This run uses the ASAP7 PDK with modified .lib files. The gates' delay, capacitance and power values were changed, so the results differ from those of the original ASAP7. The other PDK files (.lef, .gds, wire RC) are unchanged.

**src/rtl/adc_scan_sequencer_if.sv**
```systemverilog
// adc_scan_sequencer_if: command and response streams between the scan sequencer and the ADC control core
interface adc_scan_sequencer_if;
  logic cmd_valid;
  logic cmd_ready;
  logic [4:0] cmd_channel;
  logic cmd_startofpacket;
  logic cmd_endofpacket;
  logic rsp_valid;
  logic [4:0] rsp_channel;
  logic [11:0] rsp_data;
  logic rsp_startofpacket;
  logic rsp_endofpacket;
  modport master (
    output cmd_valid, cmd_channel, cmd_startofpacket, cmd_endofpacket,
    input cmd_ready, rsp_valid, rsp_channel, rsp_data, rsp_startofpacket, rsp_endofpacket
  );
  modport slave (
    input cmd_valid, cmd_channel, cmd_startofpacket, cmd_endofpacket,
    output cmd_ready, rsp_valid, rsp_channel, rsp_data, rsp_startofpacket, rsp_endofpacket
  );
endinterface

```
**src/rtl/adc_scan_sequencer.sv**
```systemverilog
// adc_scan_sequencer: scans masked ADC channels one command at a time and keeps a readable sample table
module adc_scan_sequencer #(
  parameter int NUM_CH  = 17,
  parameter int TIMEOUT = 1023
) (
  input  logic              clk_clk,
  input  logic              reset_reset,
  input  logic              start,
  input  logic              continuous,
  input  logic [NUM_CH-1:0] chan_mask,
  output logic              busy,
  output logic              scan_done,
  adc_scan_sequencer_if.master bus,
  input  logic [4:0]        rd_addr,
  output logic [11:0]       rd_data,
  output logic              rd_fresh,
  output logic              err_mismatch,
  output logic              err_timeout,
  input  logic              err_clear
);
  localparam int CW = $clog2(TIMEOUT + 1);
  typedef enum logic [2:0] {IDLE, SELECT, CMD, WAIT, DONE} state_t;
  state_t state, state_n;
  logic [4:0] idx, idx_n;
  logic [NUM_CH-1:0] mask_q, fresh;
  logic [CW-1:0] cnt;
  logic [11:0] sample [NUM_CH];
  logic latch, wr, set_mis, set_to, last, in_range, unused_ok;
  assign last = idx == 5'(NUM_CH - 1);
  assign in_range = int'(rd_addr) < NUM_CH;
  assign busy = state != IDLE;
  assign scan_done = state == DONE;
  assign bus.cmd_valid = state == CMD;
  assign bus.cmd_channel = bus.cmd_valid ? idx : '0;
  assign bus.cmd_startofpacket = bus.cmd_valid;
  assign bus.cmd_endofpacket = bus.cmd_valid;
  assign unused_ok = &{1'b0, bus.rsp_startofpacket, bus.rsp_endofpacket};
  always_comb begin
    state_n = state;
    idx_n = idx;
    latch = 1'b0;
    wr = 1'b0;
    set_mis = 1'b0;
    set_to = 1'b0;
    case (state)
      IDLE: begin
        latch = start;
        idx_n = '0;
        state_n = start ? SELECT : IDLE;
      end
      SELECT: begin
        state_n = mask_q[idx] ? CMD : last ? DONE : SELECT;
        idx_n = (mask_q[idx] || last) ? idx : idx + 5'd1;
      end
      CMD: state_n = bus.cmd_ready ? WAIT : CMD;
      WAIT: begin
        // a response in the expiry cycle wins over the timeout
        wr = bus.rsp_valid && bus.rsp_channel == idx;
        set_mis = bus.rsp_valid && bus.rsp_channel != idx;
        set_to = !bus.rsp_valid && cnt == CW'(TIMEOUT - 1);
        if (bus.rsp_valid || set_to) begin
          state_n = last ? DONE : SELECT;
          idx_n = last ? idx : idx + 5'd1;
        end
      end
      DONE: begin
        latch = continuous;
        idx_n = '0;
        state_n = continuous ? SELECT : IDLE;
      end
      default: state_n = IDLE;
    endcase
  end
  always_ff @(posedge clk_clk or posedge reset_reset) begin
    if (reset_reset) begin
      state <= IDLE;
      idx <= '0;
      mask_q <= '0;
      cnt <= '0;
      fresh <= '0;
      err_mismatch <= 1'b0;
      err_timeout <= 1'b0;
      rd_data <= '0;
      rd_fresh <= 1'b0;
      for (int i = 0; i < NUM_CH; i++) sample[i] <= '0;
    end else begin
      state <= state_n;
      idx <= idx_n;
      if (latch) mask_q <= chan_mask;
      cnt <= state == WAIT ? cnt + CW'(1) : '0;
      if (wr) begin
        sample[idx] <= bus.rsp_data;
        fresh[idx] <= 1'b1;
      end
      err_mismatch <= set_mis | (err_mismatch & ~err_clear);
      err_timeout <= set_to | (err_timeout & ~err_clear);
      rd_data <= in_range ? sample[rd_addr] : '0;
      rd_fresh <= in_range && fresh[rd_addr];
    end
  end
endmodule

```
**src/flat_wrapper.sv**
```systemverilog
// flat-port wrapper written by rule: the top's interface ports become plain ports
module adc_scan_sequencer_flat 
#(
  parameter int NUM_CH  = 17,
  parameter int TIMEOUT = 1023
)
  (clk_clk, reset_reset, start, continuous, chan_mask, busy, scan_done, rd_addr, rd_data, rd_fresh, err_mismatch, err_timeout, err_clear, bus_cmd_valid, bus_cmd_channel, bus_cmd_startofpacket, bus_cmd_endofpacket, bus_cmd_ready, bus_rsp_valid, bus_rsp_channel, bus_rsp_data, bus_rsp_startofpacket, bus_rsp_endofpacket);
  adc_scan_sequencer_if bus_i ();
  input  logic clk_clk;
  input  logic reset_reset;
  input  logic start;
  input  logic continuous;
  input  logic [NUM_CH-1:0] chan_mask;
  output logic busy;
  output logic scan_done;
  input  logic [4:0] rd_addr;
  output logic [11:0] rd_data;
  output logic rd_fresh;
  output logic err_mismatch;
  output logic err_timeout;
  input  logic err_clear;
  output wire logic [$bits(bus_i.cmd_valid)-1:0] bus_cmd_valid;
  output wire logic [$bits(bus_i.cmd_channel)-1:0] bus_cmd_channel;
  output wire logic [$bits(bus_i.cmd_startofpacket)-1:0] bus_cmd_startofpacket;
  output wire logic [$bits(bus_i.cmd_endofpacket)-1:0] bus_cmd_endofpacket;
  input wire logic [$bits(bus_i.cmd_ready)-1:0] bus_cmd_ready;
  input wire logic [$bits(bus_i.rsp_valid)-1:0] bus_rsp_valid;
  input wire logic [$bits(bus_i.rsp_channel)-1:0] bus_rsp_channel;
  input wire logic [$bits(bus_i.rsp_data)-1:0] bus_rsp_data;
  input wire logic [$bits(bus_i.rsp_startofpacket)-1:0] bus_rsp_startofpacket;
  input wire logic [$bits(bus_i.rsp_endofpacket)-1:0] bus_rsp_endofpacket;
  assign bus_cmd_valid = bus_i.cmd_valid;
  assign bus_cmd_channel = bus_i.cmd_channel;
  assign bus_cmd_startofpacket = bus_i.cmd_startofpacket;
  assign bus_cmd_endofpacket = bus_i.cmd_endofpacket;
  assign bus_i.cmd_ready = bus_cmd_ready;
  assign bus_i.rsp_valid = bus_rsp_valid;
  assign bus_i.rsp_channel = bus_rsp_channel;
  assign bus_i.rsp_data = bus_rsp_data;
  assign bus_i.rsp_startofpacket = bus_rsp_startofpacket;
  assign bus_i.rsp_endofpacket = bus_rsp_endofpacket;
  adc_scan_sequencer #(.NUM_CH(NUM_CH), .TIMEOUT(TIMEOUT)) u_core (.clk_clk(clk_clk), .reset_reset(reset_reset), .start(start), .continuous(continuous), .chan_mask(chan_mask), .busy(busy), .scan_done(scan_done), .bus(bus_i), .rd_addr(rd_addr), .rd_data(rd_data), .rd_fresh(rd_fresh), .err_mismatch(err_mismatch), .err_timeout(err_timeout), .err_clear(err_clear));
endmodule
```
**config.mk**
```make
export PLATFORM = asap7
export DESIGN_NAME = adc_scan_sequencer_flat
export DESIGN_NICKNAME = d
export VERILOG_FILES = /design/src/rtl/adc_scan_sequencer_if.sv /design/src/rtl/adc_scan_sequencer.sv /design/src/flat_wrapper.sv
export SDC_FILE = /design/constraint.sdc
export NUM_CORES = 1
export LEC_CHECK = 0
export ABC_AREA = 1
export BC_NLDM_LIB_FILES = /design/modified/asap7sc7p5t_AO_RVT_FF_nldm_211120.lib /design/modified/asap7sc7p5t_INVBUF_RVT_FF_nldm_220122.lib /design/modified/asap7sc7p5t_OA_RVT_FF_nldm_211120.lib /design/modified/asap7sc7p5t_SIMPLE_RVT_FF_nldm_211120.lib /design/modified/asap7sc7p5t_SEQ_RVT_FF_nldm_220123.lib
export BUFFER_PORTS_ARGS = -buffer_cell BUFx2_ASAP7_75t_R
export CAP_MARGIN = 20
export CORE_MARGIN = 1
export CORE_UTILIZATION = 55
export CORNER = BC
export CTS_BUF_LIST = BUFx4_ASAP7_75t_R BUFx8_ASAP7_75t_R
export DETAILED_ROUTE_END_ITERATION = 8
export PLACE_DENSITY = 0.81
export RECOVER_POWER = 50
export SLEW_MARGIN = 20
export SYNTH_ARGS = -nofsm -noshare
export SYNTH_HDL_FRONTEND = slang
export SYNTH_SLANG_ARGS = --single-unit
```
**constraint.sdc**
```tcl
# times in ps, capacitances in fF
create_clock -name clk_clk -period 1059 [get_ports clk_clk]
set_input_delay 105.9 -clock clk_clk [delete_from_list [all_inputs] [get_ports clk_clk]]
set_output_delay 105.9 -clock clk_clk [all_outputs]
set_load 0.5 [all_outputs]
```
**asap7_excerpts/config.mk**
```make
# Excerpt of asap7/config.mk
# A value set with ?= is a default, which the design's own settings replace.
export DONT_USE_CELLS          = *x1p*_ASAP7* *xp*_ASAP7*
export DONT_USE_CELLS          += SDF* ICG*
export IO_PLACER_H             ?= M4
export IO_PLACER_V             ?= M5
export PLACE_DENSITY ?= 0.60
export MIN_ROUTING_LAYER       ?= M2
export MIN_CLK_ROUTING_LAYER   ?= M4
export MAX_ROUTING_LAYER       ?= M7
```
**asap7_excerpts/tech.lef**
```lef
# Excerpt of asap7/lef/asap7_tech_1x_201209.lef
LAYER M1
  TYPE ROUTING ;
  DIRECTION VERTICAL ;
  PITCH 0.036 ;
  WIDTH 0.018 ;
END M1
LAYER M2
  TYPE ROUTING ;
  DIRECTION HORIZONTAL ;
  WIDTH 0.018 ;
  PITCH 0.045 0.036 ;
END M2
LAYER M3
  TYPE ROUTING ;
  DIRECTION VERTICAL ;
  PITCH 0.036 ;
  WIDTH 0.018 ;
END M3
LAYER M4
  TYPE ROUTING ;
  DIRECTION HORIZONTAL ;
  PITCH 0.048 ;
  WIDTH 0.024 ;
END M4
LAYER M5
  TYPE ROUTING ;
  DIRECTION VERTICAL ;
  PITCH 0.048 ;
  WIDTH 0.024 ;
END M5
LAYER M6
  TYPE ROUTING ;
  DIRECTION HORIZONTAL ;
  PITCH 0.064 ;
  WIDTH 0.032 ;
END M6
LAYER M7
  TYPE ROUTING ;
  DIRECTION VERTICAL ;
  PITCH 0.064 ;
  WIDTH 0.032 ;
  TYPE ROUTING ;
  DIRECTION VERTICAL ;
END M7
# Excerpt of asap7/lef/asap7sc7p5t_28_R_1x_220121a.lef
SITE asap7sc7p5t
  CLASS CORE ;
  SIZE 0.054 BY 0.270 ;
END asap7sc7p5t
```
**asap7_excerpts/setRC.tcl**
```tcl
# Excerpt of asap7/setRC.tcl
# kohm/um and fF/um, for estimates until the routed wires are extracted.
set_layer_rc -layer M2 -resistance 4.62311E-02 -capacitance 1.84542E-01
set_layer_rc -layer M3 -resistance 3.63251E-02 -capacitance 1.53955E-01
set_layer_rc -layer M4 -resistance 2.03083E-02 -capacitance 1.89434E-01
set_layer_rc -layer M5 -resistance 1.93005E-02 -capacitance 1.71593E-01
set_layer_rc -layer M6 -resistance 1.18619E-02 -capacitance 1.76146E-01
set_layer_rc -layer M7 -resistance 1.25311E-02 -capacitance 1.47030E-01
set_wire_rc -signal -resistance 3.23151E-02 -capacitance 1.73323E-01
set_wire_rc -clock -resistance 5.13971E-02 -capacitance 1.44549E-01
```
**asap7_excerpts/modified/cells.lib**
```liberty
/* modified .lib (not the original values) */
/* An excerpt, not the whole library; the values are the modified ones that the flow read. Cells:
   for some kinds of gate, the type with the most total area after synthesis of the first run. It
   also covers part of the worst setup path after synthesis of the first run. Delay tables are given
   for some arcs of that path, cut to the rows and columns near its slews and loads. Of an arc's
   conditions, only those that set its delay on the path are kept. The other tables are samples, cut
   to their first index points. Units and nominal conditions, the same in each file, are given once.
   Other cells, attributes and tables are omitted. */
/* /design/modified/asap7sc7p5t_AO_RVT_FF_nldm_211120.lib (modified) */
library (asap7sc7p5t_AO_RVT_FF_nldm_211120) {
  delay_model : table_lookup;
  capacitive_load_unit (1,ff);
  leakage_power_unit : "1pW";
  time_unit : "1ps";
  voltage_unit : "1V";
  nom_voltage : 0.77;
  lu_table_template (delay_template_7x7_x1) {
    variable_1 : input_net_transition;
    variable_2 : total_output_net_capacitance;
  }
  power_lut_template (power_template_7x7_x1) {
    variable_1 : input_transition_time;
    variable_2 : total_output_net_capacitance;
  }
  cell (AO21x1_ASAP7_75t_R) {
    area : 0.08748;
    leakage_power () {
      value : 81.1949;
    }
    pin (Y) {
      direction : output;
      function : "(A1 * A2) + (B)";
      timing () {
        related_pin : "A1";
        timing_sense : positive_unate;
        timing_type : combinational;
        cell_rise (delay_template_7x7_x1) {
          index_1 ("5, 10, 20");
          index_2 ("0.72, 1.44");
          values ( \
            "15.0127, 17.7822", \
            "16.0817, 18.8557", \
            "17.8515, 20.6763" \
          );
        }
      }
      internal_power () {
        related_pin : "B";
        when : "(!A1 * !A2)";
        rise_power (power_template_7x7_x1) {
          index_1 ("5, 10");
          index_2 ("0.72, 1.44");
          values ( \
            "0.0959135, 0.100426", \
            "0.0913081, 0.0950211" \
          );
        }
      }
    }
    pin (A1) {
      direction : input;
      capacitance : 0.527007;
      rise_capacitance : 0.527007;
      fall_capacitance : 0.519857;
    }
    pin (A2) {
      direction : input;
      capacitance : 0.539047;
      rise_capacitance : 0.539047;
      fall_capacitance : 0.538901;
    }
    pin (B) {
      direction : input;
      capacitance : 0.539294;
      rise_capacitance : 0.532795;
      fall_capacitance : 0.539294;
    }
  }
}
/* /design/modified/asap7sc7p5t_INVBUF_RVT_FF_nldm_220122.lib (modified) */
library (asap7sc7p5t_INVBUF_RVT_FF_nldm_211120) {
  lu_table_template (delay_template_7x7_x1) {
    variable_1 : input_net_transition;
    variable_2 : total_output_net_capacitance;
  }
  cell (BUFx2_ASAP7_75t_R) {
    area : 0.0729;
    leakage_power () {
      value : 95.6765;
    }
    pin (Y) {
      direction : output;
      function : "A";
    }
    pin (A) {
      direction : input;
      capacitance : 0.490486;
      rise_capacitance : 0.490486;
      fall_capacitance : 0.4902;
    }
  }
  cell (BUFx6f_ASAP7_75t_R) {
    area : 0.1458;
    pin (Y) {
      direction : output;
      function : "A";
      timing () {
        related_pin : "A";
        timing_sense : positive_unate;
        timing_type : combinational;
        cell_rise (delay_template_7x7_x1) {
          index_1 ("10, 20");
          index_2 ("2.88, 5.76, 11.52");
          values ( \
            "18.495, 20.9457, 25.1681", \
            "22.1711, 24.6501, 28.8908" \
          );
        }
      }
    }
    pin (A) {
      direction : input;
      capacitance : 1.13319;
      rise_capacitance : 1.13319;
      fall_capacitance : 1.13018;
    }
  }
  cell (INVx1_ASAP7_75t_R) {
    area : 0.04374;
    leakage_power () {
      value : 44.358;
    }
    pin (Y) {
      direction : output;
      function : "!A";
    }
    pin (A) {
      direction : input;
      capacitance : 0.711065;
      rise_capacitance : 0.711025;
      fall_capacitance : 0.711065;
    }
  }
  cell (INVx3_ASAP7_75t_R) {
    area : 0.0729;
    pin (Y) {
      direction : output;
      function : "!A";
      timing () {
        related_pin : "A";
        timing_sense : negative_unate;
        timing_type : combinational;
        cell_rise (delay_template_7x7_x1) {
          index_1 ("20, 40, 80");
          index_2 ("1.44, 2.88");
          values ( \
            "9.46182, 12.4066", \
            "12.5395, 16.5859", \
            "16.9336, 22.2707" \
          );
        }
      }
    }
    pin (A) {
      direction : input;
      capacitance : 2.03783;
      rise_capacitance : 2.03702;
      fall_capacitance : 2.03783;
    }
  }
}
/* /design/modified/asap7sc7p5t_OA_RVT_FF_nldm_211120.lib (modified) */
library (asap7sc7p5t_OA_RVT_FF_nldm_211120) {
  lu_table_template (delay_template_7x7_x1) {
    variable_1 : input_net_transition;
    variable_2 : total_output_net_capacitance;
  }
  cell (OA21x2_ASAP7_75t_R) {
    area : 0.10206;
    leakage_power () {
      value : 132.6;
    }
    pin (Y) {
      direction : output;
      function : "(A1 * B) + (A2 * B)";
      timing () {
        related_pin : "A1";
        timing_sense : positive_unate;
        timing_type : combinational;
        cell_rise (delay_template_7x7_x1) {
          index_1 ("5, 10");
          index_2 ("1.44, 2.88, 5.76");
          values ( \
            "27.2996, 31.7166, 39.2826", \
            "29.8505, 34.2685, 41.8286" \
          );
        }
      }
    }
    pin (A1) {
      direction : input;
      capacitance : 0.451401;
      rise_capacitance : 0.445388;
      fall_capacitance : 0.451401;
    }
    pin (A2) {
      direction : input;
      capacitance : 0.473398;
      rise_capacitance : 0.473398;
      fall_capacitance : 0.473347;
    }
    pin (B) {
      direction : input;
      capacitance : 0.464514;
      rise_capacitance : 0.464514;
      fall_capacitance : 0.459354;
    }
  }
}
/* /design/modified/asap7sc7p5t_SIMPLE_RVT_FF_nldm_211120.lib (modified) */
library (asap7sc7p5t_SIMPLE_RVT_FF_nldm_250407) {
  lu_table_template (delay_template_7x7) {
    variable_1 : input_net_transition;
    variable_2 : total_output_net_capacitance;
  }
  power_lut_template (power_template_7x7) {
    variable_1 : input_transition_time;
    variable_2 : total_output_net_capacitance;
  }
  cell (AND2x2_ASAP7_75t_R) {
    area : 0.08748;
    cell_leakage_power : 125.204;
    leakage_power () {
      value : 125.204;
    }
    pin (Y) {
      direction : output;
      function : "(A * B)";
    }
    pin (A) {
      direction : input;
      capacitance : 0.441111;
      rise_capacitance : 0.441111;
      fall_capacitance : 0.432304;
    }
    pin (B) {
      direction : input;
      capacitance : 0.450069;
      rise_capacitance : 0.449388;
      fall_capacitance : 0.450069;
    }
  }
  cell (AND3x1_ASAP7_75t_R) {
    area : 0.08748;
    pin (Y) {
      direction : output;
      function : "(A * B * C)";
      timing () {
        related_pin : "B";
        timing_sense : positive_unate;
        timing_type : combinational;
        cell_rise (delay_template_7x7) {
          index_1 ("5, 10, 20");
          index_2 ("2.88, 5.76, 11.52");
          values ( \
            "29.0676, 38.8264, 57.4278", \
            "30.2181, 39.9806, 58.5885", \
            "32.5167, 42.2754, 60.9118" \
          );
        }
      }
    }
    pin (A) {
      direction : input;
      capacitance : 0.509591;
      rise_capacitance : 0.508889;
      fall_capacitance : 0.509591;
    }
    pin (B) {
      direction : input;
      capacitance : 0.477709;
      rise_capacitance : 0.477709;
      fall_capacitance : 0.468995;
    }
    pin (C) {
      direction : input;
      capacitance : 0.503425;
      rise_capacitance : 0.503425;
      fall_capacitance : 0.494113;
    }
  }
  cell (NAND2x1_ASAP7_75t_R) {
    area : 0.08748;
    pin (Y) {
      direction : output;
      function : "(!A) + (!B)";
      timing () {
        related_pin : "A";
        timing_sense : negative_unate;
        timing_type : combinational;
        cell_rise (delay_template_7x7) {
          index_1 ("5, 10, 20");
          index_2 ("0.72, 1.44");
          values ( \
            "7.98759, 10.0499", \
            "9.6758, 11.7504", \
            "12.6631, 15.1316" \
          );
        }
      }
    }
    pin (A) {
      direction : input;
      capacitance : 1.08977;
      rise_capacitance : 1.08977;
      fall_capacitance : 1.05576;
    }
    pin (B) {
      direction : input;
      capacitance : 1.09136;
      rise_capacitance : 1.08973;
      fall_capacitance : 1.09136;
    }
  }
  cell (NAND3x1_ASAP7_75t_R) {
    area : 0.16038;
    cell_leakage_power : 101.522;
    leakage_power () {
      value : 101.522;
    }
    pin (Y) {
      direction : output;
      function : "(!A) + (!B) + (!C)";
      internal_power () {
        related_pin : "C";
        rise_power (power_template_7x7) {
          index_1 ("5, 10, 20");
          index_2 ("0.72, 1.44");
          values ( \
            "0.972368, 0.97424", \
            "0.95692, 0.958664", \
            "0.945672, 0.947352" \
          );
        }
      }
    }
    pin (A) {
      direction : input;
      capacitance : 1.43489;
      rise_capacitance : 1.43043;
      fall_capacitance : 1.43489;
    }
    pin (B) {
      direction : input;
      capacitance : 1.39578;
      rise_capacitance : 1.39578;
      fall_capacitance : 1.35045;
    }
    pin (C) {
      direction : input;
      capacitance : 1.34674;
      rise_capacitance : 1.34674;
      fall_capacitance : 1.29655;
    }
  }
  cell (NOR2x1_ASAP7_75t_R) {
    area : 0.08748;
    cell_leakage_power : 45.8729;
    leakage_power () {
      value : 45.8729;
    }
    pin (Y) {
      direction : output;
      function : "(!A * !B)";
      timing () {
        related_pin : "A";
        timing_sense : negative_unate;
        timing_type : combinational;
        cell_rise (delay_template_7x7) {
          index_1 ("10, 20");
          index_2 ("0.72, 1.44, 2.88");
          values ( \
            "13.6847, 17.0176, 23.3664", \
            "16.3692, 20.343, 27.3976" \
          );
        }
      }
    }
    pin (A) {
      direction : input;
      capacitance : 0.762608;
      rise_capacitance : 0.736925;
      fall_capacitance : 0.762608;
    }
    pin (B) {
      direction : input;
      capacitance : 0.772933;
      rise_capacitance : 0.772933;
      fall_capacitance : 0.771561;
    }
  }
  cell (OR3x1_ASAP7_75t_R) {
    area : 0.08748;
    cell_leakage_power : 99.7452;
    leakage_power () {
      value : 99.7452;
    }
    pin (Y) {
      direction : output;
      function : "(A) + (B) + (C)";
      timing () {
        related_pin : "A";
        timing_sense : positive_unate;
        timing_type : combinational;
        cell_rise (delay_template_7x7) {
          index_1 ("5, 10, 20");
          index_2 ("0.72, 1.44");
          values ( \
            "13.081, 15.8066", \
            "14.9238, 17.6528", \
            "17.4408, 20.2091" \
          );
        }
      }
    }
    pin (A) {
      direction : input;
      capacitance : 0.581789;
      rise_capacitance : 0.581789;
      fall_capacitance : 0.580696;
    }
    pin (B) {
      direction : input;
      capacitance : 0.545736;
      rise_capacitance : 0.535299;
      fall_capacitance : 0.545736;
    }
    pin (C) {
      direction : input;
      capacitance : 0.575179;
      rise_capacitance : 0.563515;
      fall_capacitance : 0.575179;
    }
  }
  cell (TIEHIx1_ASAP7_75t_R) {
    area : 0.04374;
    cell_leakage_power : 0.985924;
    leakage_power () {
      value : 0.985924;
    }
    pin (H) {
      direction : output;
      function : "1";
    }
  }
  cell (XNOR2x2_ASAP7_75t_R) {
    area : 0.16038;
    cell_leakage_power : 200.675;
    leakage_power () {
      value : 200.675;
    }
    pin (Y) {
      direction : output;
      function : "(A * B) + (!A * !B)";
      timing () {
        related_pin : "B";
        timing_sense : negative_unate;
        timing_type : combinational;
        when : "!A";
        cell_fall (delay_template_7x7) {
          index_1 ("5, 10");
          index_2 ("1.44, 2.88");
          values ( \
            "37.0856, 41.0036", \
            "38.8978, 42.808" \
          );
        }
      }
    }
    pin (A) {
      direction : input;
      capacitance : 0.995661;
      rise_capacitance : 0.989764;
      fall_capacitance : 0.995661;
    }
    pin (B) {
      direction : input;
      capacitance : 0.933193;
      rise_capacitance : 0.933193;
      fall_capacitance : 0.84476;
    }
  }
}
/* /design/modified/asap7sc7p5t_SEQ_RVT_FF_nldm_220123.lib (modified) */
library (asap7sc7p5t_SEQ_RVT_FF_nldm_220123) {
  lu_table_template (delay_template_7x7) {
    variable_1 : input_net_transition;
    variable_2 : total_output_net_capacitance;
  }
  power_lut_template (passive_power_template_7x1) {
    variable_1 : input_transition_time;
  }
  cell (DFFASRHQNx1_ASAP7_75t_R) {
    area : 0.37908;
    leakage_power () {
      value : 171.604;
    }
    pin (QN) {
      direction : output;
      function : "IQN";
      timing () {
        related_pin : "CLK";
        timing_sense : non_unate;
        timing_type : rising_edge;
        cell_rise (delay_template_7x7) {
          index_1 ("5, 10, 20");
          index_2 ("0.72, 1.44");
          values ( \
            "47.2882, 51.809", \
            "49.2275, 53.7613", \
            "52.6935, 57.2278" \
          );
        }
      }
    }
    pin (CLK) {
      direction : input;
      capacitance : 0.362269;
      rise_capacitance : 0.362269;
      fall_capacitance : 0.36213;
      internal_power () {
        when : "(!D * !RESETN * !SETN * !QN)";
        rise_power (passive_power_template_7x1) {
          index_1 ("5, 10, 20");
          values ( \
            "0.3345, 0.32966, 0.324972" \
          );
        }
      }
    }
    pin (D) {
      direction : input;
      capacitance : 0.448869;
      rise_capacitance : 0.448869;
      fall_capacitance : 0.446768;
    }
    pin (RESETN) {
      direction : input;
      capacitance : 0.578094;
      rise_capacitance : 0.578094;
      fall_capacitance : 0.576218;
    }
    pin (SETN) {
      direction : input;
      capacitance : 0.838411;
      rise_capacitance : 0.836719;
      fall_capacitance : 0.838411;
    }
    ff (IQN,IQNN) {
      clear : "!SETN";
      clocked_on : "CLK";
      next_state : "!D";
      preset : "!RESETN";
    }
  }
}
```
The following results are with the modified .lib, not the original.
### Use of the excerpt's cells after synthesis of the first run

Instances and area
* DFFASRHQNx1: count 271, area 102.731 um^2
* AO21x1: count 511, area 44.702 um^2
* NAND3x1: count 186, area 29.831 um^2
* NAND2x1: count 278, area 24.319 um^2
* BUFx2: count 124, area 9.040 um^2
* INVx1: count 98, area 4.287 um^2
* AND2x2: count 39, area 3.412 um^2
* OR3x1: count 25, area 2.187 um^2
* OA21x2: count 16, area 1.633 um^2
* AND3x1: count 18, area 1.575 um^2
* NOR2x1: count 17, area 1.487 um^2
* BUFx6f: count 3, area 0.437 um^2
* XNOR2x2: count 2, area 0.321 um^2
* INVx3: count 1, area 0.073 um^2
* TIEHIx1: count 1, area 0.044 um^2
* types not in the excerpt (17): count 96, area 12.378 um^2
* all cells: count 1686, area 238.456 um^2

### Worst setup path after synthesis of the first run, arc by arc

OpenSTA, ideal clock, no wires.

* kind: input -> register
* input arrival: 105.9 ps

Arcs
* XNOR2x2: timing arc B -> Y, edge in and out rise -> fall, input slew 0.0 ps, output load 0.76 fF, arc delay 33.4 ps
* NOR2x1: timing arc A -> Y, edge in and out fall -> rise, input slew 11.5 ps, output load 0.48 fF, arc delay 12.9 ps
* AND3x1: timing arc B -> Y, edge in and out rise -> rise, input slew 13.7 ps, output load 3.10 fF, arc delay 31.8 ps
* NAND2x2: timing arc B -> Y, edge in and out rise -> fall, input slew 27.7 ps, output load 6.50 fF, arc delay 16.7 ps
* INVx3: timing arc A -> Y, edge in and out fall -> rise, input slew 22.6 ps, output load 2.31 fF, arc delay 11.7 ps
* BUFx6f: timing arc A -> Y, edge in and out rise -> rise, input slew 13.9 ps, output load 7.27 fF, arc delay 23.5 ps
* BUFx12f: timing arc A -> Y, edge in and out rise -> rise, input slew 15.6 ps, output load 22.11 fF, arc delay 28.3 ps
* BUFx12f: timing arc A -> Y, edge in and out rise -> rise, input slew 24.2 ps, output load 14.30 fF, arc delay 27.8 ps
* NAND3x1: timing arc A -> Y, edge in and out rise -> fall, input slew 18.0 ps, output load 1.06 fF, arc delay 8.8 ps
* NAND2x1: timing arc A -> Y, edge in and out fall -> rise, input slew 17.4 ps, output load 0.45 fF, arc delay 11.0 ps

* arrival time: 311.9 ps
* required time: 1039.7 ps
* path slack: 727.8 ps

The following results are with the modified .lib, not the original.
==> out/metrics.csv, run 1 <==
metric;value;unit
grt_pass1_wl;7.59;mm
track_usage;10.9;%
num-fill-cells;2083;
p_total;0.935;mW
final_nets;1963;
grt_max_degree;115;
dieHeight;22.8;µm
routed_wl;4.78;mm
cts_hold_buf;0;
drv_cap;1;
power_per_cell_area;3670;nW/µm²
cts_buffers;34;
timing.critical_path.arrival;660;ps
p_leak;133;nW
setup-tns-final;0;ps
ys_warn_count;1;
die_w;22.8;µm
die-area;521;µm²
grt_pass1_vias;14600;
grt-ovfl-total;0;
slew-limit-headroom;-49.6;%
finalMaxSlewViolations;183;
cts_max_level;2;
rsz0062_at_grt;false;
fmax;1.74;GHz
detailed_place_hpwl;2.90;mm
synth_cells;1686;
cp_data_required_time;1143;ps
worst_pin_slew;479;ps
skew;7.06;ps
drc_errors;0;
synthesis.area;238;µm²
gp_congestion;0.552;
ant_nets;0;
cts_tree;built;
stdcell_count;2088;
num_io_pins;73;
via_per_inst;7.72;
post-cts-setup-buffers;0;
area_growth;6.68;%
ys_seq_area_share;43.1;%
cts_root_buf;BUFx4;
drt_iter0_drc;477;
vias;16100;
cts_sinks;271;
finalHoldViolations;0;
cts_resized;0;
peakVddDrop;0.00144;V
initial_core_util;55.9;%
wl_per_cell;2.29;µm
finalCritPeriodShare;54.4;%
avgSynthCellArea;0.141;µm²
diodes;0;
clkTransAtPathRegs;15;ps
clock_path_buffers;3;
path_class;reg2reg;
crit_path_end_kind;register;
setup_viol;0;
clk-insertion-delay-late;104;ps
dp.cells;2029;
cp-start-kind;register;
drive_gt1_share;10.5;%
outcome;complete, but fails checks;
crit_fanout;101;
hold_class;in2reg;
ys_ff_latch;271;
ys_types;32;
fp-row-count;76;
core;427;µm²
dr.pass1.iters;4;
violations;max-capacitance violations, max-slew violations;
min_period;576;ps
io_buffers;70;
report_power, final:
part | internal, mW | total, mW | switching [mW] | leakage (nW)
sequential | 0.386 | 0.411 | 0.0251 | 30.5
combinational | 0.0795 | 0.262 | 0.183 | 95.4
clock | 0.149 | 0.261 | 0.112 | 6.90
layout make-up:
cell class	instances	area, µm²	area share, %
Timing Repair Buffer	86	6.62	2.60
Clock buffer	47	7.13	2.80
Tie cell	271	11.9	4.66
Tap cell	152	4.43	1.74
Sequential cell	271	103	40.4
Multi-Input combinational cell	1150	117	45.8
Inverter	101	4.62	1.82
Clock inverter	10	0.481	0.189
worst paths after layout:
| kind | from | endpoint | slack [ps] | depth (start not counted) |
|---|---|---|---|---|
| min in group asynchronous | reset_reset | u_core.fresh[5] | 94 | 2 |
| min reg2reg | u_core.fresh[16] | u_core.fresh[16] | 51 | 1 |
| max reg2reg | u_core.state[2] | u_core.sample[197] | 483 | 9 |
| min | err_clear | u_core.err_timeout | 15 | 2 |
| max | u_core.state[2] | u_core.sample[197] | 483 | 9 |
| max in group asynchronous | reset_reset | u_core.cnt[1] | 618 | 5 |
worst max-delay path, cell delays in order (launching register included):
cell	delay, ps
DFFASRHQNx1	76
INVx2	14
NOR2x1	48
NAND2x2	35
NOR2x2	25
NAND2x2	48
INVx11	52
BUFx6f	97
AO21x1	54
NAND2x1	9
cell families after synthesis:
kind of cell	count (synthesis)	share of synthesized area [%]
DFF	271	43.1
xor gates and xnor gates	3	0.208
other	1	0.0183
AOI/OAI and AO/OA	572	21.7
buffers and inverters	264	8.01
and+or+nand+nor	575	27.0
flip-flops by register name, indices dropped and copies added (netlist names):
name and count:
u_core.sample 204, u_core.fresh 17, u_core.mask_q 17, u_core.rd_data 12, u_core.cnt 10, u_core.idx 5, u_core.state 3, u_core.err_mismatch 1
u_core.err_timeout 1, u_core.rd_fresh 1
metrics by stage:
| stage | area (µm²) | util, % | hold slack [ps] | setup slack [ps] |
|---|---|---|---|---|
| floorplan | 250 | - | 46.3 | 480 |
| global route | 254 | 59.6 | 7.94 | 483 |
| global placement | 247 | 57.9 | 48.3 | 537 |
| finish | 254 | 59.6 | 15.0 | 483 |
| CTS | 254 | 59.6 | 11.2 | 554 |
| detailed placement | 247 | 57.9 | 50.0 | 539 |
synth_stat cells (all sizes together):
cell / count / share of area [%]
NOR3: 1 / 0.067
INV: 101 / 1.9
XNOR2: 2 / 0.13
NOR2: 20 / 0.81
AND2: 39 / 1.4
AND4: 2 / 0.086
AO21: 511 / 19
OA22: 1 / 0.061
OR3: 25 / 0.92
BUF: 163 / 6.1
OR4: 3 / 0.13
OAI21: 5 / 0.24
NAND2: 280 / 10
TIEHI: 1 / 0.018
XOR2: 1 / 0.073
AOI21: 33 / 1.6
DFFASRHQN: 271 / 43
OR2: 1 / 0.037
AND3: 18 / 0.66
OAI22: 2 / 0.12
AOI22: 4 / 0.24
NAND3: 186 / 13
OA21: 16 / 0.68
layout by cell type (no fill, tap or decap), drive strengths merged:
| cell type | n |
|---|---|
| OR4 | 3 |
| BUF | 133 |
| OAI22 | 2 |
| DFFASRHQN | 271 |
| AOI22 | 4 |
| AND2 | 39 |
| XNOR2 | 2 |
| NAND3 | 186 |
| AND4 | 2 |
| NOR3 | 1 |
| OA21 | 16 |
| AOI21 | 33 |
| OR2 | 1 |
| NOR2 | 20 |
| XOR2 | 1 |
| NAND2 | 280 |
| TIEHI | 271 |
| OR3 | 25 |
| OA22 | 1 |
| AO21 | 511 |
| OAI21 | 5 |
| INV | 111 |
| AND3 | 18 |
routing by layer:
metal | routed length (µm) | track usage (%) | up-vias | share of wire [%]
M1 | - | - | 5817 | -
M2 | 1620 | 26.8 | 8966 | 34
M3 | 2420 | 22.6 | 1224 | 51
M4 | 632 | 1.95 | 118 | 13
M5 | 113 | 2.01 | 0 | 2.4
M6 | 0 | 0 | 0 | 0
M7 | 0 | 0 | - | 0
Power figures use the tool's default switching activity.
==> run 2: changes to the inputs <==
- ABC_AREA: 1 -> 0
- PLACE_DENSITY: 0.81 -> 0.82
- clock period: 1059 -> 580 ps (I/O delays scaled with it)
The following results are with the modified .lib, not the original.
==> out/metrics.csv, run 2 <==
metric;value;unit
gp_congestion;0.574;
worst_pin_slew;593;ps
skew;8.63;ps
dieHeight;21.4;µm
wl_per_cell;2.26;µm
peakVddDrop;0.00274;V
clk-insertion-delay-late;116;ps
synthAdderAreaFrac;0;%
synth_common_cells;DFFASRHQNx1, NAND2x1, OA21x2;
diodes;0;
min_period;450;ps
clock_path_buffers;3;
timing.critical_path.arrival;553;ps
io_buffers;70;
ys_ff_latch;271;
hold_class;in2reg;
yosys.area_share.xor_xnor;0.647;%
die_w;21.4;µm
grt-ovfl-total;0;
final_nets;1811;
worstPathCellList;XOR2x2 -> AND4x1 -> NAND2x1 -> OR4x1 -> OR3x1 -> OA21x2;
layout_common_cells;DFFASRHQNx1, TIEHIx1, NAND2x1;
track_usage;11.5;%
synth_comb_area_leader;compound AO/OA/AOI/OAI gates;
crit_path_top_delay_cell;OR3x1;
drt_iter0_drc;408;
via_per_inst;7.54;
synth_top_area_share;49.5;%
detailed_place_hpwl;2.61;mm
cts_root_buf;BUFx4;
cts_tree;built;
cp_data_required_time;683;ps
core;372;µm²
cp-start-kind;register;
initial_core_util;55.8;%
crit_fanout;25;
grt_max_degree;137;
violations;max-capacitance violations, max-slew violations;
setup_viol;0;
synthTopCellsByArea;DFFASRHQNx1, OA21x2, NAND2x1;
setup-tns-final;0;ps
ys_async_sr_fraction;100;%
cts_sinks;271;
rsz0062_at_grt;false;
drv_cap;1;
drive_gt1_share;32.2;%
grt_pass1_wl;6.89;mm
fp-row-count;71;
finalHoldViolations;0;
largest_reg_flops;204;
avgSynthCellArea;0.146;µm²
routed_wl;4.36;mm
power_per_cell_area;6860;nW/µm²
ant_nets;0;
fmax;2.22;GHz
cts_max_level;1;
ys_types;32;
finalMaxSlewViolations;88;
die-area;459;µm²
path_class;reg2reg;
p_leak;135;nW
ys_warn_count;1;
synth-simple-area-share;17.9;%
synth_ff_type;DFFASRHQNx1;
final_area;232;µm²
reg_top3;u_core.sample: 204 flops, u_core.fresh: 17 flops, u_core.mask_q: 17 flops;
holdPathStages;5;
ys_seq_area_share;49.5;%
post-synth-top-area-cell;DFFASRHQNx1;
drc_errors;0;
yosysMostFrequentCell;DFFASRHQNx1;
synth_cells;1424;
synth_compound_area_share;24.6;%
outcome;complete, but fails checks;
fin_util;62.4;%
reg2reg_depth;6;
place_area;220;µm²
grt_pass1_vias;13100;
synthesis.area;207;µm²
post-cts-setup-buffers;0;
slew-limit-headroom;-85.2;%
crit_path_end_kind;register;
vias;14500;
slowest_delay;107;ps
dr.pass1.iters;4;
finalCritPeriodShare;77.6;%
num_io_pins;73;
largest-register;u_core.sample;
clkTransAtPathRegs;17;ps
area_growth;11.7;%
cts_buffers;31;
-- run 2: cell count changes in the layout (fill, tap and decap cells not counted), moves of 17 or more --
cell | before | now
AO21x1 | 511 | 125
INVx1 | 104 | 121
OAI21x1 | 5 | 52
NAND2x1 | 278 | 251
BUFx2 | 74 | 142
AOI21x1 | 33 | 1
OA21x2 | 16 | 220
NAND3x1 | 186 | 0
OA211x2 | 0 | 88
-- run 2: layout make-up --
cell class | count | area (µm²)
repair buffers | 156 | 11.8
fillers | 1762 | 140
flip-flops and latches | 271 | 103
tie cells | 271 | 11.9
inverters | 112 | 4.90
clock buffers | 39 | 6.02
multi-input cells | 920 | 89.4
well taps | 142 | 4.14
clock inverters | 16 | 0.875
-- run 2: timing repair --
| action | in CTS | in global routing |
|---|---|---|
| setup endpoints to repair | 0 | 0 |
| hold buffers | 72 | 0 |
| hold endpoints to repair | 237 | 0 |
| gates resized for setup | 0 | 0 |
-- run 2: worst paths after layout --
check / slack, ps / end / startpoint
min in group asynchronous: 105 / u_core.sample[61] / reset_reset
max in group asynchronous: 179 / u_core.sample[0] / reset_reset
worst max register to register: 130 / u_core.sample[86] / u_core.idx[0]
worst min-delay path: 8 / u_core.err_mismatch / bus_rsp_channel[2]
worst min register to register: 46 / u_core.fresh[9] / u_core.fresh[9]
worst max-delay path: 130 / u_core.sample[86] / u_core.idx[0]
-- run 2: cell families (layout without fill, tap and decap cells) --
logic type                count (synthesis)  after routing
AOI/OAI and AO/OA                       494            494
xor gates and xnor gates                  8              8
buffers and inverters                   232            323
DFF                                     271            271
other                                     1            271
and+or+nand+nor                         418            418
-- run 2: power by group --
part | internal [mW] | switching [mW] | total (mW)
registers | 0.657 | 0.0494 | 0.707
logic | 0.205 | 0.231 | 0.435
clock network | 0.239 | 0.209 | 0.448
-- run 2: routing by layer --
metal | up-vias | wire length (µm) | GRT usage, %
M5 | 0 | 75 | 1.64
M4 | 83 | 591 | 2.41
M7 | - | 0 | 0
M3 | 1141 | 2220 | 24.0
M6 | 0 | 0 | 0
M2 | 8143 | 1480 | 28.0
M1 | 5161 | - | -
-- run 2: metrics by stage --
| stage | total power [mW] | hold WS [ps] | std cells | worst slack, ps |
|---|---|---|---|---|
| floorplan | 1.07 | 43.2 | 1694 | 49.2 |
| global placement | 1.10 | 44.7 | 1800 | 154 |
| detailed placement | 1.11 | 45.0 | 1800 | 148 |
| CTS | 1.57 | 1.76 | 1927 | 142 |
| global route | 1.64 | 1.05 | 1927 | 129 |
| finish | 1.59 | 7.68 | 1927 | 130 |
-- run 2: worst max-delay path: cells and delay by family, from the launching register on --
family / cells / cell delay, ps
simple gates: 4 / 203
flops: 1 / 92
compound gates: 1 / 74
xor+xnor: 1 / 55
==> run 3: changes to the inputs <==
- ABC_AREA: 0 -> 1
- PLACE_DENSITY: 0.82 -> 0.84
- clock period: 580 -> 370 ps (I/O delays scaled with it)
The following results are with the modified .lib, not the original.
==> out/metrics.csv, run 3 (synthesis gave the netlist of run 1 again) <==
metric;value;unit
reg_top3;u_core.sample: 204 flops, u_core.fresh: 17 flops, u_core.mask_q: 17 flops;
finalMaxSlewViolations;0;
cp-start-kind;register;
grt_pass1_wl;8.06;mm
layout_commonest_cell;AO21x1;
cts_tree;built;
drt_iter0_drc;433;
cp_data_required_time;463;ps
slew-limit-headroom;13.8;%
holdPathStages;5;
drc_errors;0;
finalCritPeriodShare;98.8;%
cts_hold_buf;110;
drive_gt1_share;16.5;%
clkTransAtPathRegs;18;ps
hold_class;in2reg;
layout_common_cells;AO21x1, NAND2x1, DFFASRHQNx1, TIEHIx1, NAND3x1;
r2r-start;u_core.state[2];
grt-ovfl-total;0;
path_class;reg2reg;
timing.critical_path.arrival;459;ps
largest_reg_flops;204;
final_nets;2102;
diodes;0;
cts_buffers;31;
grt_pass1_vias;15500;
min_period;365;ps
routed_wl;5.11;mm
num-fill-cells;2000;
setup_viol;0;
clock_path_buffers;3;
outcome;finished, final reports clean;
reg2reg_setup_slack;5;ps
cts_sinks;271;
peakVddDrop;0.00501;V
vias;16800;
power_per_cell_area;10200;nW/µm²
die-area;521;µm²
p_leak;142;nW
clk-insertion-delay-late;114;ps
detailed_place_hpwl;3.12;mm
core;427;µm²
die_w;22.8;µm
skew;7.92;ps
area_growth;11.2;%
holdPathEnd;u_core.err_mismatch;
cts_root_buf;BUFx4;
fp-row-count;76;
worstReg2RegEnd;u_core.sample[89];
reg2reg_depth;9;
dieHeight;22.8;µm
finalHoldViolations;0;
via_per_inst;7.56;
grt_max_degree;106;
crit_fanout;58;
largest-register;u_core.sample;
fmax;2.74;GHz
cts_max_level;1;
hold_start;bus_rsp_channel[0];
initial_core_util;55.9;%
wl_per_cell;2.29;µm
rsz0062_at_grt;false;
setup-tns-final;0;ps
io_buffers;70;
ant_nets;0;
crit_path_end_kind;register;
post-cts-setup-buffers;0;
gp_congestion;0.567;
worst_pin_slew;276;ps
drv_cap;0;
fin_hold_ws;7.29;ps
dr.pass1.iters;6;
num_io_pins;73;
track_usage;11.7;%
## run 3: routing by layer
metal	global-route usage (%)	vias to the layer above	wire, µm
M7	0	-	0
M6	0	0	3
M3	24.9	1350	2630
M4	2.46	138	725
M1	-	6097	-
M2	27.3	9261	1610
M5	1.99	2	139
## run 3: final cells by class
| class | count | area [µm²] | share of cell area, % |
|---|---|---|---|
| Tap cell | 152 | 4.43 | 1.67 |
| Sequential cell | 271 | 103 | 38.7 |
| Clock inverter | 17 | 0.860 | 0.324 |
| Tie cell | 271 | 11.9 | 4.47 |
| Clock buffer | 39 | 6.02 | 2.27 |
| Multi-Input combinational cell | 1150 | 117 | 44.0 |
| Inverter | 101 | 4.62 | 1.74 |
| Timing Repair Buffer | 228 | 18.0 | 6.80 |
## run 3: metrics by stage
stage / util, % / cell area (µm²) / total power, mW / std cells / worst slack (ps)
after floorplan: - / 250 / 1.87 / 1956 / 66.2
after global placement: 58.7 / 251 / 1.94 / 2063 / 37.1
after detailed placement: 58.7 / 251 / 1.95 / 2063 / 35.2
after CTS: 62.2 / 266 / 2.69 / 2229 / 22.4
after global routing: 62.1 / 265 / 2.79 / 2229 / 3.25
final: 62.1 / 265 / 2.72 / 2229 / 4.53
## run 3: how the worst max path moves through the flow
stage	from	to	slack, ps	cells past startpoint
2_1_floorplan	u_core.state[2]	u_core.sample[60]	66	10
3_3_place_gp	u_core.state[2]	u_core.sample[10]	37	9
3_5_place_dp	u_core.state[2]	u_core.sample[123]	35	9
4_1_cts	u_core.state[1]	bus_cmd_channel[0]	22	4
5_1_grt	u_core.state[2]	u_core.sample[200]	3	9
6_report	u_core.state[2]	u_core.sample[89]	5	9
## run 3: critical path: stages, from the launching register on
cell	delay, ps
DFFASRHQNx1	77
INVx2	17
NOR2x2	20
NAND2x2	23
NOR2x2	23
NAND2x2	25
INVx11	24
BUFx6f	55
AO21x1	33
NAND2x1	9
## run 3: power breakdown
part / switching (mW) / internal [mW] / total, mW
Combinational: 0.576 / 0.285 / 0.861
Clock: 0.330 / 0.371 / 0.700
Sequential: 0.0560 / 1.10 / 1.15
